This design was run with a modified .lib file in place of the original IHP SG13G2 PDK's. Gate delays, capacitances and power were changed (see the excerpt below), so these are not the results of the original IHP SG13G2. The PDK's .lef, .gds and wire RC files are unchanged.

<file path="src/rtl/team_wb_pkg.sv">
// team_wb_pkg: shared types and constants for the team Wishbone initiator.
package team_wb_pkg;
    typedef enum logic [1:0] {IDLE, BUS, DONE} state_t;
    localparam int WB_ADDR_W = 32;
    localparam int WB_DATA_W = 32;
    // Wishbone word addresses clear the low byte-offset bits.
    localparam logic [1:0] WORD_ALIGN = 2'b00;
endpackage

</file>
<file path="src/rtl/team_wb_manager.sv">
// team_wb_manager: single-transfer Wishbone classic initiator for a CPU-style strobe port.
// Optional bus timeout enabled by defining WB_MANAGER_TIMEOUT_EN.
module team_wb_manager
    import team_wb_pkg::*;
#(
    parameter int ADDR_W         = WB_ADDR_W,
    parameter int DATA_W         = WB_DATA_W,
    parameter int TIMEOUT_CYCLES = 255
) (
    input  logic                clk,
    input  logic                nrst,
    input  logic                cpu_read_i,
    input  logic                cpu_write_i,
    input  logic [ADDR_W-1:0]   cpu_adr_i,
    input  logic [DATA_W-1:0]   cpu_dat_i,
    input  logic [DATA_W/8-1:0] cpu_sel_i,
    output logic [DATA_W-1:0]   cpu_dat_o,
    output logic                cpu_busy_o,
    output logic                cpu_done_o,
    output logic                cpu_err_o,
    output logic [ADDR_W-1:0]   adr_o,
    output logic [DATA_W-1:0]   dat_o,
    output logic [DATA_W/8-1:0] sel_o,
    output logic                we_o,
    output logic                cyc_o,
    output logic                stb_o,
    input  logic [DATA_W-1:0]   dat_i,
    input  logic                ack_i
);
    state_t state, state_nxt;
    logic [DATA_W-1:0]   dat_r;
    logic [DATA_W/8-1:0] sel_r;
    logic                we_r;
    logic                err_r;
    logic                req;
    logic                timeout;

    assign req = cpu_read_i | cpu_write_i;

`ifdef WB_MANAGER_TIMEOUT_EN
    localparam int CNT_W = $clog2(TIMEOUT_CYCLES + 1) > 8 ? $clog2(TIMEOUT_CYCLES + 1) : 8;
    logic [CNT_W-1:0] cnt;
    always_ff @(posedge clk or negedge nrst) begin
        if (!nrst)
            cnt <= '0;
        else if (state != BUS)
            cnt <= '0;
        else if (!ack_i)
            cnt <= cnt + 1'b1;
    end
    // The edge that would bring the count to the limit abandons the transfer; an ack wins.
    assign timeout = (state == BUS) && !ack_i && (cnt == CNT_W'(TIMEOUT_CYCLES - 1));
`else
    assign timeout = 1'b0;
`endif

    always_ff @(posedge clk or negedge nrst) begin
        if (!nrst)
            state <= IDLE;
        else
            state <= state_nxt;
    end

    always_comb begin
        state_nxt = IDLE;
        if (state == IDLE)
            state_nxt = req ? BUS : IDLE;
        else if (state == BUS)
            state_nxt = (ack_i || timeout) ? DONE : BUS;
    end

    always_ff @(posedge clk or negedge nrst) begin
        if (!nrst) begin
            adr_o     <= '0;
            dat_r     <= '0;
            sel_r     <= '0;
            we_r      <= 1'b0;
            cpu_dat_o <= '0;
            err_r     <= 1'b0;
        end else begin
            if (state == IDLE && req) begin
                adr_o <= {cpu_adr_i[ADDR_W-1:2], WORD_ALIGN};
                dat_r <= cpu_dat_i;
                sel_r <= cpu_sel_i;
                we_r  <= cpu_write_i;
            end
            if (state == BUS && ack_i && !we_r)
                cpu_dat_o <= dat_i;
            err_r <= timeout;
        end
    end

    assign cyc_o      = (state == BUS);
    assign stb_o      = cyc_o;
    assign we_o       = cyc_o & we_r;
    assign sel_o      = cyc_o ? sel_r : '0;
    assign dat_o      = cyc_o ? dat_r : '0;
    assign cpu_busy_o = (state != IDLE);
    assign cpu_done_o = (state == DONE);
    assign cpu_err_o  = err_r & cpu_done_o;
endmodule

</file>
<file path="config.mk">
export PLATFORM = ihp-sg13g2
export DESIGN_NAME = team_wb_manager
export DESIGN_NICKNAME = d
export VERILOG_FILES = /design/src/rtl/team_wb_pkg.sv /design/src/rtl/team_wb_manager.sv
export SDC_FILE = /design/constraint.sdc
export NUM_CORES = 1
export LEC_CHECK = 0
export BUFFER_PORTS_ARGS = -buffer_cell sg13g2_buf_2
export CAP_MARGIN = 25
export CORE_MARGIN = 30
export CORE_UTILIZATION = 48
export CTS_CLUSTER_DIAMETER = 80
export DETAILED_ROUTE_END_ITERATION = 10
export LIB_FILES = /design/modified/sg13g2_stdcell_typ_1p20V_25C.lib
export PLACE_DENSITY = 0.82
export SLEW_MARGIN = 15
export SYNTH_ARGS = -nofsm -noshare
export SYNTH_HDL_FRONTEND = slang
export SYNTH_SLANG_ARGS = --single-unit
export TNS_END_PERCENT = 100
</file>
<file path="constraint.sdc">
create_clock -name clk -period 1.2 [get_ports clk]
set_input_delay 0.24 -clock clk [delete_from_list [all_inputs] [get_ports clk]]
set_output_delay 0.24 -clock clk [all_outputs]
set_load 0.01 [all_outputs]
</file>
<file path="ihp-sg13g2_excerpts/config.mk">
# From ihp-sg13g2/config.mk (excerpt)
# The design's config.mk overrides what is set with ?=.
export DONT_USE_CELLS += \
sg13g2_lgcp_1 \
sg13g2_sighold \
sg13g2_slgcp_1 \
sg13g2_dfrbp_2
export MIN_ROUTING_LAYER    ?= Metal2
export MAX_ROUTING_LAYER    ?= Metal5
</file>
<file path="ihp-sg13g2_excerpts/tech.lef">
# From ihp-sg13g2/lef/sg13g2_tech.lef (excerpt)
LAYER Metal1
  TYPE ROUTING ;
  DIRECTION HORIZONTAL ;
  PITCH 0.42 ;
  WIDTH 0.16 ;
END Metal1
LAYER Metal2
  TYPE ROUTING ;
  DIRECTION VERTICAL ;
  PITCH 0.48 ;
  WIDTH 0.20 ;
END Metal2
LAYER Metal3
  TYPE ROUTING ;
  DIRECTION HORIZONTAL ;
  PITCH 0.42 ;
  WIDTH 0.20 ;
END Metal3
LAYER Metal4
  TYPE ROUTING ;
  DIRECTION VERTICAL ;
  PITCH 0.48 ;
  WIDTH 0.20 ;
END Metal4
LAYER Metal5
  TYPE ROUTING ;
  DIRECTION HORIZONTAL ;
  PITCH 0.42 ;
  WIDTH 0.20 ;
END Metal5
# From ihp-sg13g2/lef/sg13g2_stdcell.lef (excerpt)
SITE CoreSite
  CLASS CORE ;
  SIZE 0.48 BY 3.78 ;
END CoreSite
</file>
<file path="ihp-sg13g2_excerpts/setRC.tcl">
# From ihp-sg13g2/setRC.tcl (excerpt)
# Resistance in kohm and capacitance in pF, per um of wire. Final timing uses extracted values instead.
set_layer_rc -layer Metal2 -resistance 2.53519E-03 -capacitance 1.69121E-04
set_layer_rc -layer Metal3 -resistance 1.54329E-03 -capacitance 1.82832E-04
set_layer_rc -layer Metal4 -resistance 6.31424E-04 -capacitance 1.66454E-04
set_layer_rc -layer Metal5 -resistance 6.84051E-04 -capacitance 8.57431E-05
set_wire_rc -signal -resistance 2.07259E-03 -capacitance 1.73072E-04
set_wire_rc -clock -resistance 2.48603E-03 -capacitance 1.44812E-04
</file>
<file path="ihp-sg13g2_excerpts/modified/cells.lib">
/* modified .lib (not the original values) */
/* Excerpt of the modified library that the flow read. It holds, for a selection of cell families,
   the type with the most total area after synthesis (run 1). Some cells of the worst setup path
   after layout (run 1) are included. Delay tables are given for some arcs of that path, cut to the
   rows and columns near its slews and loads. The other tables are samples, cut to their first index
   points. Everything else is left out. */
/* /design/modified/sg13g2_stdcell_typ_1p20V_25C.lib (modified) */
library (sg13g2_stdcell_typ_1p20V_25C) {
  delay_model : table_lookup;
  capacitive_load_unit (1,pf);
  leakage_power_unit : "1pW";
  time_unit : "1ns";
  voltage_unit : "1V";
  input_threshold_pct_fall : 50;
  input_threshold_pct_rise : 50;
  nom_voltage : 1.2;
  output_threshold_pct_fall : 50;
  output_threshold_pct_rise : 50;
  slew_lower_threshold_pct_fall : 20;
  slew_lower_threshold_pct_rise : 20;
  slew_upper_threshold_pct_fall : 80;
  slew_upper_threshold_pct_rise : 80;
  power_lut_template (POWER_7x7ds1) {
    variable_1 : input_transition_time;
    variable_2 : total_output_net_capacitance;
  }
  lu_table_template (TIMING_DELAY_7x7ds1) {
    variable_1 : input_net_transition;
    variable_2 : total_output_net_capacitance;
  }
  power_lut_template (passive_POWER_7x1ds1) {
    variable_1 : input_transition_time;
  }
  cell (sg13g2_a21oi_2) {
    area : 14.5152;
    cell_leakage_power : 210.63;
    pin (Y) {
      direction : "output";
      function : "!((A1*A2)+B1)";
      timing () {
        related_pin : "A1";
        timing_sense : negative_unate;
        timing_type : combinational;
        cell_rise (TIMING_DELAY_7x7ds1) {
          index_1 ("0.0186, 0.0966");
          index_2 ("0.001, 0.0468, 0.078");
          values ( \
            "0.0572035, 0.239217, 0.360463", \
            "0.0901792, 0.282597, 0.404459" \
          );
        }
      }
    }
    pin (A1) {
      direction : "input";
      capacitance : 0.00575491;
    }
    pin (A2) {
      direction : "input";
      capacitance : 0.00601948;
    }
    pin (B1) {
      direction : "input";
      capacitance : 0.00558371;
    }
  }
  cell (sg13g2_and2_1) {
    area : 9.072;
    cell_leakage_power : 82.566;
    pin (X) {
      direction : "output";
      function : "(A*B)";
      timing () {
        related_pin : "B";
        timing_sense : positive_unate;
        timing_type : combinational;
        cell_rise (TIMING_DELAY_7x7ds1) {
          index_1 ("0.0186, 0.0966");
          index_2 ("0.001, 0.0234");
          values ( \
            "0.0907064, 0.178825", \
            "0.130281, 0.21941" \
          );
        }
      }
      internal_power () {
        related_pin : "B";
        rise_power (POWER_7x7ds1) {
          index_1 ("0.0186, 0.0966");
          index_2 ("0.001, 0.0234");
          values ( \
            "0.00842306, 0.00885688", \
            "0.00815731, 0.00854567" \
          );
        }
      }
    }
    pin (A) {
      direction : "input";
      capacitance : 0.00246628;
    }
    pin (B) {
      direction : "input";
      capacitance : 0.00246004;
    }
  }
  cell (sg13g2_buf_2) {
    area : 9.072;
    pin (X) {
      direction : "output";
      function : "A";
      timing () {
        related_pin : "A";
        timing_sense : positive_unate;
        timing_type : combinational;
        cell_rise (TIMING_DELAY_7x7ds1) {
          index_1 ("0.0186, 0.0966");
          index_2 ("0.001, 0.0468, 0.078");
          values ( \
            "0.0543863, 0.122416, 0.164868", \
            "0.0907031, 0.159781, 0.202187" \
          );
        }
      }
    }
    pin (A) {
      direction : "input";
      capacitance : 0.00256687;
    }
  }
  cell (sg13g2_buf_8) {
    area : 23.5872;
    cell_leakage_power : 671.909;
    pin (X) {
      direction : "output";
      function : "A";
    }
    pin (A) {
      direction : "input";
      capacitance : 0.00839446;
    }
  }
  cell (sg13g2_dfrbpq_1) {
    area : 48.9888;
    cell_leakage_power : 556.462;
    pin (Q) {
      direction : "output";
      function : "IQ";
    }
    pin (CLK) {
      direction : "input";
      capacitance : 0.00296356;
      internal_power () {
        rise_power (passive_POWER_7x1ds1) {
          index_1 ("0.0186, 0.0966, 0.174");
          values ( \
            "0.0177853, 0.0171634, 0.0172059" \
          );
        }
      }
    }
    pin (D) {
      direction : "input";
      capacitance : 0.00151899;
    }
    pin (RESET_B) {
      direction : "input";
      capacitance : 0.00544273;
    }
    ff (IQ,IQN) {
      clear : "RESET_B'";
      clocked_on : "CLK";
      next_state : "D";
    }
  }
  cell (sg13g2_dfrbpq_2) {
    area : 50.8032;
    pin (Q) {
      direction : "output";
      function : "IQ";
      timing () {
        related_pin : "CLK";
        timing_sense : non_unate;
        timing_type : rising_edge;
        cell_rise (TIMING_DELAY_7x7ds1) {
          index_1 ("0.0186, 0.0966");
          index_2 ("0.001, 0.0468, 0.078");
          values ( \
            "0.190926, 0.272739, 0.322397", \
            "0.233732, 0.315535, 0.365155" \
          );
        }
      }
    }
    pin (CLK) {
      direction : "input";
      capacitance : 0.00297359;
    }
    pin (D) {
      direction : "input";
      capacitance : 0.00152291;
    }
    pin (RESET_B) {
      direction : "input";
      capacitance : 0.00548987;
    }
    ff (IQ,IQN) {
      clear : "RESET_B'";
      clocked_on : "CLK";
      next_state : "D";
    }
  }
  cell (sg13g2_inv_1) {
    area : 5.4432;
    cell_leakage_power : 49.1425;
    pin (Y) {
      direction : "output";
      function : "!(A)";
      timing () {
        related_pin : "A";
        timing_sense : negative_unate;
        timing_type : combinational;
        cell_rise (TIMING_DELAY_7x7ds1) {
          index_1 ("0.0186, 0.0966");
          index_2 ("0.001, 0.0234, 0.039");
          values ( \
            "0.0156292, 0.0645216, 0.0973841", \
            "0.0302734, 0.096808, 0.13098" \
          );
        }
      }
    }
    pin (A) {
      direction : "input";
      capacitance : 0.0029248;
    }
  }
  cell (sg13g2_mux2_1) {
    area : 18.144;
    cell_leakage_power : 174.901;
    pin (X) {
      direction : "output";
      function : "(!S*A0)+(S*A1)";
      timing () {
        related_pin : "A0";
        timing_sense : positive_unate;
        timing_type : combinational;
        cell_rise (TIMING_DELAY_7x7ds1) {
          index_1 ("0.0186, 0.0966");
          index_2 ("0.001, 0.0234, 0.039");
          values ( \
            "0.0948702, 0.179673, 0.232977", \
            "0.137516, 0.222718, 0.276138" \
          );
        }
      }
      internal_power () {
        related_pin : "S";
        rise_power (POWER_7x7ds1) {
          index_1 ("0.0186, 0.0966, 0.174");
          index_2 ("0.001, 0.0234, 0.039");
          values ( \
            "0.0107106, 0.0111597, 0.0111921", \
            "0.0106028, 0.0110291, 0.0110981", \
            "0.010566, 0.0109088, 0.0109815" \
          );
        }
      }
    }
    pin (A0) {
      direction : "input";
      capacitance : 0.00269713;
    }
    pin (A1) {
      direction : "input";
      capacitance : 0.00279807;
    }
    pin (S) {
      direction : "input";
      capacitance : 0.0048988;
    }
  }
  cell (sg13g2_nor2b_1) {
    area : 9.072;
    cell_leakage_power : 78.1548;
    pin (Y) {
      direction : "output";
      function : "!(A+!B_N)";
    }
    pin (A) {
      direction : "input";
      capacitance : 0.00356665;
    }
    pin (B_N) {
      direction : "input";
      capacitance : 0.00276443;
    }
  }
  cell (sg13g2_nor2b_2) {
    area : 12.7008;
    pin (Y) {
      direction : "output";
      function : "!(A+!B_N)";
      timing () {
        related_pin : "B_N";
        timing_sense : positive_unate;
        timing_type : combinational;
        cell_rise (TIMING_DELAY_7x7ds1) {
          index_1 ("0.0186, 0.0966");
          index_2 ("0.001, 0.0468");
          values ( \
            "0.069916, 0.190444", \
            "0.10376, 0.224393" \
          );
        }
      }
    }
    pin (A) {
      direction : "input";
      capacitance : 0.00691941;
    }
    pin (B_N) {
      direction : "input";
      capacitance : 0.00327017;
    }
  }
  cell (sg13g2_o21ai_1) {
    area : 9.072;
    cell_leakage_power : 101.312;
    pin (Y) {
      direction : "output";
      function : "!((A1+A2)*B1)";
      timing () {
        related_pin : "A1";
        timing_sense : negative_unate;
        timing_type : combinational;
        cell_rise (TIMING_DELAY_7x7ds1) {
          index_1 ("0.0186, 0.0966, 0.174");
          index_2 ("0.001, 0.0234");
          values ( \
            "0.0521364, 0.174429", \
            "0.0743717, 0.199705", \
            "0.0888295, 0.221337" \
          );
        }
      }
    }
    pin (A1) {
      direction : "input";
      capacitance : 0.00374242;
    }
    pin (A2) {
      direction : "input";
      capacitance : 0.00370807;
    }
    pin (B1) {
      direction : "input";
      capacitance : 0.00356269;
    }
  }
  cell (sg13g2_or2_1) {
    area : 9.072;
    cell_leakage_power : 102.257;
    pin (X) {
      direction : "output";
      function : "(A+B)";
      timing () {
        related_pin : "A";
        timing_sense : positive_unate;
        timing_type : combinational;
        cell_rise (TIMING_DELAY_7x7ds1) {
          index_1 ("0.0186, 0.0966");
          index_2 ("0.001, 0.0234, 0.039");
          values ( \
            "0.0445297, 0.0966494, 0.130961", \
            "0.073889, 0.126422, 0.160776" \
          );
        }
      }
    }
    pin (A) {
      direction : "input";
      capacitance : 0.00330813;
    }
    pin (B) {
      direction : "input";
      capacitance : 0.00307814;
    }
  }
  cell (sg13g2_tielo) {
    area : 7.2576;
    cell_leakage_power : 52.0632;
    pin (L_LO) {
      direction : "output";
      function : "0";
    }
  }
}
</file>
Results with the modified .lib:
* Word level (Yosys, flattened, before mapping)
Index checks and enable logic that the tools add are counted.
** Word-level totals
- Bits in registers :: 101
- Latch bits :: 0
- Bits in writable memories :: 0
- Memory bits (read-only) :: 0
- Memories :: 0
** Operators by class
- $add $sub $neg :: 0
- Multiply operators :: 0
- Div/mod/pow operators :: 0
- $lt $le $gt $ge :: 0
- Eq/ne operators :: 2
- Shifts and indexed selects :: 0
- Mux-type cells :: 6
- Bitwise logic cells :: 2
- Reductions and logical operators :: 6
** Operator list (count)
- $mux 32 :: 1
- $mux 2 :: 3
- $mux 4 :: 1
- $logic_and 1x1->1 :: 3
- $eq 2x1->1 const B :: 1
- $eq 2x2->1 const B :: 1
- $logic_not 2->1 :: 1
- $reduce_bool 2->1 :: 1
- $and 1x1->1 :: 1
- $logic_not 1->1 :: 1
- $mux 1 :: 1
- $or 1x1->1 :: 1

* Depth between registers and ports, before layout
Gate-level depths: netlist (run 1).
- Word-level depth :: 3
- Depth in mapped cells :: 5

* Worst setup path after synthesis (run 1)
Ideal clock, no wire load.
- Path type :: reg-to-output
- Start point :: register state[0]
- End point :: output port dat_o[10]
- Arrival time :: 0.794 ns
- Path slack :: 0.166 ns
- Cell stages (with the launch flop) :: 5
- Buffers on the path :: 2
- Cell sequence :: dfrbpq_1 -> nor2b_2 -> buf_1 -> buf_1 -> and2_1
** Between the ends
- Longest elaborated chain between the ends :: 2
** Ends and longest elaborated chain
- start, declared :: RTL line team_wb_manager.sv:30 : state_t state, state_nxt;
- start signal, assigned :: RTL line team_wb_manager.sv:61 : state <= state_nxt;
- $eq 2x1->1 :: RTL line team_wb_manager.sv:93 : assign cyc_o = (state == BUS);
- $mux 32 :: RTL line team_wb_manager.sv:97 : assign dat_o = cyc_o ? dat_r : '0;
- end, declared :: RTL line team_wb_manager.sv:22 : output logic [DATA_W-1:0] dat_o,
Every way passes these cells.

* Worst setup path after layout (run 1)
- Start point :: register state[0]
- End point :: output port dat_o[29]
The elaborated chain is that of the path after synthesis.

* Use of the excerpt's cells after synthesis (run 1)
** Instances and area
- dfrbpq_1 :: count 101, total area 4947.9 um^2
- mux2_1 :: count 98, total area 1778.1 um^2
- and2_1 :: count 40, total area 362.9 um^2
- buf_8 :: count 8, total area 188.7 um^2
- buf_2 :: count 3, total area 27.2 um^2
- nor2b_1 :: count 2, total area 18.1 um^2
- o21ai_1 :: count 2, total area 18.1 um^2
- a21oi_2 :: count 1, total area 14.5 um^2
- nor2b_2 :: count 1, total area 12.7 um^2
- inv_1 :: count 2, total area 10.9 um^2
- or2_1 :: count 1, total area 9.1 um^2
- tielo :: count 1, total area 7.3 um^2
- types not in the excerpt (2) :: count 10, total area 76.2 um^2
- total :: count 270, total area 7471.7 um^2

* Cell delays on the worst setup path of the routed design (run 1)
With extracted wires. A load is pins plus wire; the timer also models wire resistance, so a delay can differ from the table's value at that load.
** Launch
- Path type :: reg-to-output
- Clock arrival at the launching flip-flop :: 0.3192 ns
** Arcs
- dfrbpq_2 :: timing arc CLK -> Q, transitions rise -> rise, wire delay to the input 0.0000 ns, input transition 0.0343 ns, fanout 2, load capacitance 0.0073 pF, cell delay 0.2108 ns
- nor2b_2 :: timing arc B_N -> Y, transitions rise -> rise, wire delay to the input 0.0001 ns, input transition 0.0343 ns, fanout 4, load capacitance 0.0252 pF, cell delay 0.1402 ns
- buf_8 :: timing arc A -> X, transitions rise -> rise, wire delay to the input 0.0001 ns, input transition 0.1080 ns, fanout 5, load capacitance 0.0473 pF, cell delay 0.1118 ns
- buf_8 :: timing arc A -> X, transitions rise -> rise, wire delay to the input 0.0012 ns, input transition 0.0378 ns, fanout 5, load capacitance 0.0178 pF, cell delay 0.0696 ns
- and2_1 :: timing arc B -> X, transitions rise -> rise, wire delay to the input 0.0001 ns, input transition 0.0223 ns, fanout 1, load capacitance 0.0089 pF, cell delay 0.1235 ns
- buf_2 :: timing arc A -> X, transitions rise -> rise, wire delay to the input 0.0001 ns, input transition 0.0621 ns, fanout 1, load capacitance 0.0194 pF, cell delay 0.1020 ns
** End of the path
- Arrival time :: 1.0791 ns
- Data required time :: 0.9600 ns
- Path slack :: -0.1191 ns

Results with the modified .lib:
==> results of run 1 <==
==> timing repair <==
item | in CTS | in global routing
setup buffers | 6 | 3
setup endpoints to repair | 45 | 112
cloned | 0 | 0
pin swaps | 4 | 0
resized for setup | 31 | 8
==> cells in the final DEF (no fill, tap or decap), drive strengths merged <==
cell type / count
o21ai: 2
a21oi: 1
nor2b: 3
inv: 13
mux2: 98
tielo: 3
dfrbpq: 101
or2: 1
buf: 270
and2: 40
nor3: 2
==> worst min-delay path by stage <==
stage | from | to | slack, ps | depth (start not counted)
6_report | ack_i | state[1] | 110 | 2
3_5_place_dp | we_r | we_r | 330 | 2
3_3_place_gp | we_r | we_r | 320 | 2
2_1_floorplan | we_r | we_r | 290 | 2
4_1_cts | ack_i | state[1] | 100 | 2
5_1_grt | ack_i | state[1] | 80 | 2
==> power by group <==
group | switching (uW) | internal [uW]
registers | 525 | 10900
logic | 1620 | 2800
clock network | 837 | 1240
total | 2980 | 14900
==> per-layer routing <==
metal   up-vias  global-route usage (%)  share of wire (%)  wire length [microns]
Metal1     1519                       -                  -                      -
Metal2     1355                   17.27                 52                   9955
Metal3       13                   12.90                 48                   9214
Metal4        0                       0               0.15                     28
Metal5        -                       0                  0                      0
==> sequential cells by signal, summed over array words and instances (netlist names) <==
| signal | cells |
|---|---|
| adr_o | 30 |
| cpu_dat_o | 32 |
| dat_r | 32 |
| sel_r | 4 |
| state | 2 |
| we_r | 1 |
==> layout make-up <==
class                   instances  area (sq um)  area share, %
inverters                       2         10.89         0.1061
multi-input cells             147          2235          21.78
repair buffers                253          2591          25.25
tie cells                       3         21.77         0.2122
clock buffers                  17         391.9          3.819
flip-flops and latches        101          4952          48.25
clock inverters                11         59.88         0.5835
==> critical path: stages, from the launching register on <==
cell      delay [ps]
dfrbpq_2         210
nor2b_2          140
buf_8            110
buf_8             70
and2_1           120
buf_2            100
==> logic make-up after synthesis <==
family                 after synthesis
flip-flops                         101
multiplexers                        98
AND/OR/NAND/NOR                     46
buffers and inverters               21
AO/OA/AOI/OAI                        3
other                                1
==> stage by stage <==
stage                     instances  setup WS, ps
after CTS                       531        -121.3
after floorplan                 272         166.0
after global placement          497         24.93
final                           534        -119.1
after global routing            534        -188.8
after detailed placement        497        -10.51
==> qor.txt, run 1 <==
Outcome = finished, violations left
Failing checks = max-fanout violations, negative setup slack
Die Height = 184.8 microns
Layout Utilization = 68.24%
Tot GR Track Use = 7.435%
Number of max-cap violations = 0
PwrDens = 1745 mW/mm^2
Crit path DAT = 1080 ps
RSZ-0062 raised after global routing = yes
Drt pass-1 iters = 4
Global-route wire length before repair = 26.91 mm
Worst flop-to-flop path startpoint = state[0]
Critical R2R Capture = adr_o[22]
Share of layout cells above drive strength 1 = 50.19%
Xor/xnor share of the synthesized area = 0%
Largest family of logic cells by synthesized area = multiplexers
Skew-Pair Late Insertion Delay = 320 ps
Setup CP Type = reg -> out
Total grt overflow = 0
RD Place Congestion = 0.6099
DR vias/cell = 5.406
# fillers = 644
Vias in the first global route = 3258
Seq/Total Area, Yosys = 66.22%
Synth-to-Final Area Change = 37.35%
Row count = 32
Synth area leaders = dfrbpq_1 66%, mux2_1 24%, and2_1 4.9%
Fmax = 758.1 MHz
Initial Utilization = 49.69%
CTS Root Buffer Type = buf_4
Drt drc = 0
Area leader, netlist = dfrbpq_1
Num tapcells = 0
Syn Area/Cell = 27.67 sq um
Placed Instance Area = 0.009473 sq mm
Post-synthesis register bit count = 101
Final Hold Viols = 0
Static Leak = 0.3639 uW
Setup-failing EPs final = 43
Hpwl dp = 15.94 mm
Max-fanout violation count = 1
Tmin final = 1319 ps
Clock slew seen by the registers of the worst setup and hold paths = 30 ps
WL final = 19.20 mm
Ys flop type = dfrbpq_1
Clock skew = 2.969 ps
Diode count = 0
Final Cycle Share = 109.9%
Die footprint = 0.03414 sq mm
CTS Buf Count = 17
Routed WL per cell = 35.95 microns
Clk sinks = 101
Clock H-tree levels = 4
Final Cell Area = 0.01026 sq mm
Yosys top cell area share = 66.22%
Vias = 2887
Io pins = 211
Setup ws final = -119.1 ps
Slew margin rel. = 92.76%
Worst R2R Path Depth = 7
Most frequent cell after synthesis = dfrbpq_1
Synth cell count leaders = 101 x dfrbpq_1, 98 x mux2_1, 40 x and2_1
Maximum VDD drop = 29.44 mV
Hold Crit Class = in -> reg
Fin Setup TNS = -3192 ps
Worst-margin pin slew = 181.5 ps
CTS tree = built
Synthesized area = 0.007472 sq mm
CP Launch Type = flip-flop
Largest fanout on the critical path = 5
R2R Setup Slk = -10 ps
Syn Inst Count = 270
Crit end category = output port
DIE WIDTH = 184.8 microns
CP startpoint = state[0]
Hold Slack = 109.6 ps
CTS Buffer Depth = 2
Post-synthesis compound-gate area fraction = 0.4371%
Synth unique cells = 14
CORE AREA = 0.01504 sq mm
Final Max Slew Viols = 0
Port bufs = 205
Largest net degree at the start of global routing = 17
CTS Hold Bufs = 0
Setup crit end = dat_o[29]
Final nets = 630
Initial DRC count = 97
Simple-gate share of the synthesized area = 5.634%
Multiplexer share of the synthesized area = 23.80%
Worst endpoint required time = 960 ps
Total Power = 17910 uW
Initial antenna violation count = 0
Yosys warning count = 1
Post-route ant nets = 0
(Power assumes the default switching activity.)
==> inputs of run 2 (changes only) <==
==> constraint.sdc (replaced) <==
create_clock -name clk -period 1.4 [get_ports clk]
set_input_delay 0.28 -clock clk [delete_from_list [all_inputs] [get_ports clk]]
set_output_delay 0.28 -clock clk [all_outputs]
set_load 0.01 [all_outputs]
Results with the modified .lib:
==> run 2 against run 1 <==
Net effect:
- the flow finishes with violations (max-fanout violations)
- final cell count decreased by 0.19%
- worst hold slack improved by 34 ps
- die area stayed put
- sequential power decreased by 14%
- via count is 1.4% lower
- sequential share of layout area is 1.3 points higher
- non-clock buffer count shrank 1
- cell area down 2.6%
- core utilization shrank 1.8 points
==> qor.txt, run 2 (synthesis gave the netlist of run 1 again) <==
Outcome = finished, violations left
Failing checks = max-fanout violations
CTS Hold Bufs = 0 (unchanged)
CP startpoint = state[0]
Worst flop-to-flop path startpoint = state[0]
Cell total after placement = 502 (+1.0%)
R2R Setup Slk = 100 ps (+110 ps)
Port bufs = 205 (unchanged)
Placed Instance Area = 0.009415 sq mm (-0.61%)
Vias = 2847 (-1.4%)
CP Launch Type = flip-flop
Largest regs = cpu_dat_o: 32 flops, dat_r: 32 flops, adr_o: 30 flops
Max-fanout violation count = 1 (unchanged)
Skew-Pair Late Insertion Delay = 320 ps (about the same)
Final Cell Area = 0.009992 sq mm (-2.6%)
Drt pass-1 iters = 4 (unchanged)
Initial antenna violation count = 0 (unchanged)
Worst-margin pin slew = 234.7 ps (+53.23 ps)
Number of max-cap violations = 0 (unchanged)
Final Cycle Share = 95.44%
Final Non-Filler Cells = 533 (-0.19%)
Total grt overflow = 0 (unchanged)
CTS tree = built
Crit path DAT = 1060 ps (-20 ps)
WL final = 19.13 mm (-0.37%)
Fmax = 748.4 MHz
WL Metal4 = 91 microns (+230%)
Routed WL per cell = 35.89 microns (-0.18%)
Initial DRC count = 67 (-31%)
RSZ-0062 raised after global routing = yes
Clock slew seen by the registers of the worst setup and hold paths = 40 ps (about the same)
CTS Buf Count = 17 (unchanged)
Io pins = 211 (unchanged)
Num tapcells = 0 (unchanged)
CTS Buffer Depth = 2 (unchanged)
Hold_sp = ack_i
CORE AREA = 0.01504 sq mm (unchanged)
Vias in the first global route = 3253 (-0.15%)
Setup-failing EPs final = 0 (-100%)
Synth-to-Final Area Change = 33.73%
Post-route ant nets = 0 (unchanged)
Cell repeated most along the worst path = buf_8
Die Height = 184.8 microns (unchanged)
Clk sinks = 101 (unchanged)
Global-route wire length before repair = 26.30 mm (-2.2%)
Hpwl dp = 15.91 mm (-0.15%)
Metal3 WL = 9.332 mm (+1.3%)
Tot GR Track Use = 7.298% (-0.14 points)
Static Leak = 0.3667 uW (+0.77%)
Metal2 wire length = 9.703 mm (-2.5%)
Worst endpoint required time = 1120 ps (+160 ps)
CTS Root Buffer Type = buf_4
Largest net degree at the start of global routing = 17 (unchanged)
Final Hold Viols = 0 (unchanged)
Clock H-tree levels = 4 (unchanged)
Slew margin rel. = 90.64% (-2.1 points)
Slowest CP cell = dfrbpq_2
Clock skew = 3.556 ps (+0.5872 ps)
Critical path's largest stage delay = 210 ps (about the same)
DIE WIDTH = 184.8 microns (unchanged)
Row count = 32 (unchanged)
Commonest non-fill, non-tap cell in the layout = buf_2
Maximum VDD drop = 27.50 mV (-6.6%)
Share of layout cells above drive strength 1 = 46.15% (-4.0 points)
Diode count = 0 (unchanged)
Final Max Slew Viols = 0 (unchanged)
Crit-path cells = nor2b_2, buf_8, buf_8, and2_1, buf_2
Drt drc = 0 (unchanged)
PwrDens = 1510 mW/mm^2 (-13%)
Crit end category = output port
Die footprint = 0.03414 sq mm (unchanged)
Tmin final = 1336 ps
Fin Setup TNS = 0 ps (+3192 ps)
Setup ws final = 63.82 ps (+182.9 ps)
Layout Utilization = 66.45% (-1.8 points)
Most frequent cells in the layout = 219 x buf_2, 99 x dfrbpq_1, 98 x mux2_1
Initial Utilization = 49.69% (unchanged)
Setup CP Type = reg -> out
Pre-CTS setup slack = 107.4 ps (+117.9 ps)
Hold Crit Class = in -> reg
Largest fanout on the critical path = 8 (+3)
DR vias/cell = 5.341 (-1.2%)
Final nets = 629 (-0.16%)
RD Place Congestion = 0.6074 (-0.41%)
[run 2: cell types whose count changed in the layout (fill, tap and decap cells not counted), moves of 3 or more]
cell / delta
buf_1: +19
buf_2: -6
buf_8: -6
buf_4: -5
buf_16: -3
[run 2: repair_timing]
item	in CTS	in global routing
cloned	0	0
setup endpoints to repair	39	27
gates resized for setup	10	8
setup buffers	2	1
[run 2: path summary, 6_finish.rpt]
check                           cells after the start             to
worst max register to register                      6  cpu_dat_o[18]
worst min-delay path                                2       state[1]
worst max-delay path                                5      dat_o[30]
max in group asynchronous                           3      dat_r[19]
worst min register to register                      1       state[0]
min in group asynchronous                           2  cpu_dat_o[16]
[run 2: per-layer routing]
metal / GRT usage (%) / vias to the layer above / share of wire, %
Metal5: 0 / - / 0
Metal4: 0.1172 / 0 / 0.48
Metal3: 12.66 / 16 / 49
Metal2: 16.83 / 1313 / 51
Metal1: - / 1518 / -
[run 2: worst max-delay path: cells and delay by family, from the launching register on]
family | cells | cell delay (ps)
buffers and inverters | 3 | 280
and+or+nand+nor | 2 | 240
DFF | 1 | 210
[run 2: stage by stage]
step                hold slack, ps  total power, uW
floorplan                    294.2            11620
global placement             321.4            13160
detailed placement           336.5            13250
CTS                          136.2            15090
global route                 128.7            15590
finish                       143.1            15090
[run 2: area by class of cell]
type | count | area, sq um
Timing Repair Buffer | 252 | 2324
Inverter | 2 | 10.89
Clock buffer | 17 | 391.9
Multi-Input combinational cell | 147 | 2232
Sequential cell | 101 | 4952
Clock inverter | 11 | 59.88
Tie cell | 3 | 21.77
Fill cell | 688 | 5046
[run 2: where the power goes]
part / switching, uW / internal (uW)
Combinational: 1340 / 2160
Sequential: 453 / 9340
Clock: 734 / 1060
==> inputs of run 3 (changes only) <==
--- a/config.mk
+++ b/config.mk
@@ -8,11 +8,11 @@
 export BUFFER_PORTS_ARGS = -buffer_cell sg13g2_buf_2
 export CAP_MARGIN = 25
 export CORE_MARGIN = 30
-export CORE_UTILIZATION = 48
+export CORE_UTILIZATION = 25
 export CTS_CLUSTER_DIAMETER = 80
 export DETAILED_ROUTE_END_ITERATION = 10
 export LIB_FILES = /design/modified/sg13g2_stdcell_typ_1p20V_25C.lib
-export PLACE_DENSITY = 0.82
+export PLACE_DENSITY = 0.48
 export SLEW_MARGIN = 15
 export SYNTH_ARGS = -nofsm -noshare
 export SYNTH_HDL_FRONTEND = slang
Results with the modified .lib:
==> run 3 against run 2 <==
Net effect:
- the run still ends with max-fanout violations unresolved
- sequential cell count is the same
- count of clock-buffer cells in the layout is the same
- worst hold slack gained 43 ps
- fmax grew 0.62%
- via count shrank 1.3%
- non-clock buffer count grew 2
- final cell count grew 0.38%
- cell area grew 4.2%
- clock skew grew 18 ps
- combinational power is essentially flat
- routed wire length grew 4.8%
- global-route usage shrank 2.4 points
- largest cell class unchanged
==> qor.txt, run 3 (synthesis gave the netlist of run 1 again) <==
Tot GR Track Use = 4.940% (-2.4 points)
Hpwl dp = 16.78 mm (+5.5%)
CP Launch Type = flip-flop
Clock H-tree levels = 4 (unchanged)
Post-route ant nets = 0 (unchanged)
Fmax = 753.0 MHz (+0.62%)
Commonest non-fill, non-tap cell in the layout = buf_2
Die footprint = 0.05423 sq mm (+59%)
Sequential power share = 60.2% (-4.7 points)
Clock slew seen by the registers of the worst setup and hold paths = 30 ps (about the same)
Hold Crit Class = in -> reg
Clk sinks = 101 (unchanged)
Pre-CTS setup slack = 103.7 ps (-3.715 ps)
Initial Utilization = 25.49% (-24 points)
Worst endpoint required time = 1120 ps (about the same)
Io pins = 211 (unchanged)
Skew-Pair Late Insertion Delay = 300 ps (-20 ps)
PwrDens = 1561 mW/mm^2 (+3.4%)
Die Height = 232.9 microns (+26%)
Vias = 2810 (-1.3%)
Clk network pwr share = 18.2% (+6.3 points)
Final Cycle Share = 94.85% (-0.59 points)
Combinational share of power = 21.7% (-1.5 points)
Total Power = 16260 uW (+7.8%)
Drt drc = 0 (unchanged)
Number of max-cap violations = 0 (unchanged)
Int Power = 13610 uW (+8.3%)
CTS Hold Bufs = 0 (unchanged)
DR vias/cell = 5.252 (-1.7%)
Final Hold Viols = 0 (unchanged)
Routed WL per cell = 37.47 microns (+4.4%)
Largest fanout on the critical path = 6 (-2)
Largest net degree at the start of global routing = 17 (unchanged)
Failing checks = max-fanout violations
WL final = 20.04 mm (+4.8%)
# fillers = 1861 (+170%)
Diode count = 0 (unchanged)
CTS tree = built
Static Leak = 1.142 uW (+210%)
Final Max Slew Viols = 0 (unchanged)
Most frequent cells in the layout = 214 x buf_2, 99 x dfrbpq_1, 98 x mux2_1
Share of layout cells above drive strength 1 = 46.17% (about the same)
Clock skew = 21.23 ps (+17.67 ps)
RD Place Congestion = 0.5868 (-3.4%)
Tmin final = 1328 ps (-8.240 ps)
Setup CP Type = reg -> out
Initial antenna violation count = 0 (unchanged)
Slew margin rel. = 90.59% (about the same)
NetSw = 2652 uW (+4.9%)
DIE WIDTH = 232.9 microns (+26%)
Worst-margin pin slew = 235.9 ps (+1.234 ps)
Initial DRC count = 89 (+33%)
Crit path DAT = 1050 ps (about the same)
Drt pass-1 iters = 4 (unchanged)
CTS Buf Count = 17 (unchanged)
Synth-to-Final Area Change = 39.41%
RSZ-0062 raised after global routing = yes
CORE AREA = 0.02931 sq mm (+95%)
Vias in the first global route = 3303 (+1.5%)
Row count = 45 (+41%)
Sw frac = 16.31% (-0.45 points)
Global-route wire length before repair = 27.99 mm (+6.4%)
Maximum VDD drop = 7.256 mV (-74%)
Largest regs = cpu_dat_o: 32 flops, dat_r: 32 flops, adr_o: 30 flops
Port bufs = 205 (unchanged)
Final Non-Filler Cells = 535 (+0.38%)
Cell total after placement = 503 (+0.20%)
Total grt overflow = 0 (unchanged)
Outcome = finished, violations left
CTS Root Buffer Type = buf_8
Multi-input logic area = 0.002232 sq mm (unchanged)
CTS Buffer Depth = 2 (unchanged)
Num tapcells = 0 (unchanged)
Setup-failing EPs final = 0 (unchanged)
Max-fanout violation count = 1 (unchanged)
Sequential Area = 0.004952 sq mm (unchanged)
Final nets = 631 (+0.32%)
Setup ws final = 72.06 ps (+8.240 ps)
Crit end category = output port
run 3: cell types whose count changed in the layout (fill, tap and decap cells not counted), sizes merged:
cell  change
buf       +2
run 3: power groups by stage:
stage | sequential [uW] | clock (uW) | combinational, uW
global placement | 9830 | 0 | 3460
detailed placement | 9840 | 0 | 3470
floorplan | 9920 | 0 | 1700
CTS | 9810 | 3020 | 3550
global route | 9930 | 3150 | 3780
finish | 9780 | 2950 | 3530
run 3: path summary, 6_finish.rpt:
kind / from / end / slack [ps] / cells after the start
worst max-delay path: state[0] / we_o / 70 / 5
worst min-delay path: ack_i / state[1] / 190 / 2
worst max register to register: state[0] / adr_o[17] / 80 / 6
worst min register to register: state[1] / state[0] / 320 / 1
max in group asynchronous: nrst / adr_o[16] / 720 / 3
min in group asynchronous: nrst / cpu_dat_o[8] / 300 / 2
run 3: layer usage:
layer / global-route usage [%] / up-vias / wire, microns
Metal5: 0 / - / 0
Metal4: 0 / 0 / 46
Metal3: 9.009 / 12 / 10050
Metal2: 10.91 / 1277 / 9952
Metal1: - / 1521 / -
run 3: area by class of cell:
type	count	share of cell area, %
clock buffer	17	7.194
clock inverter	11	0.5748
inverter	2	0.1045
multi-input combinational	147	21.42
sequential	101	47.54
tie	3	0.2090
timing repair buffer	254	22.96
run 3: through the flow:
step | hold slack (ps) | setup TNS (ps) | area (sq um) | utilization, %
2_1_floorplan | 294.2 | 0 | 7486 | -
3_3_place_gp | 312.1 | 0 | 9477 | 32.33
3_5_place_dp | 329.7 | 0 | 9477 | 32.33
4_1_cts | 169.3 | 0 | 10360 | 35.34
5_1_grt | 128.1 | -33.14 | 10420 | 35.54
6_report | 186.2 | 0 | 10420 | 35.54
run 3: repair_timing:
item,in CTS,in global routing
pin swaps,1,0
setup endpoints to repair,31,28
setup buffers,2,2
resized for setup,11,8
cloned,0,0
run 3: worst max-delay path, cell delays in order (launching register included):
cell,delay [ps]
dfrbpq_2,210
nor2b_2,160
buf_8,120
buf_2,80
and2_1,110
buf_2,100
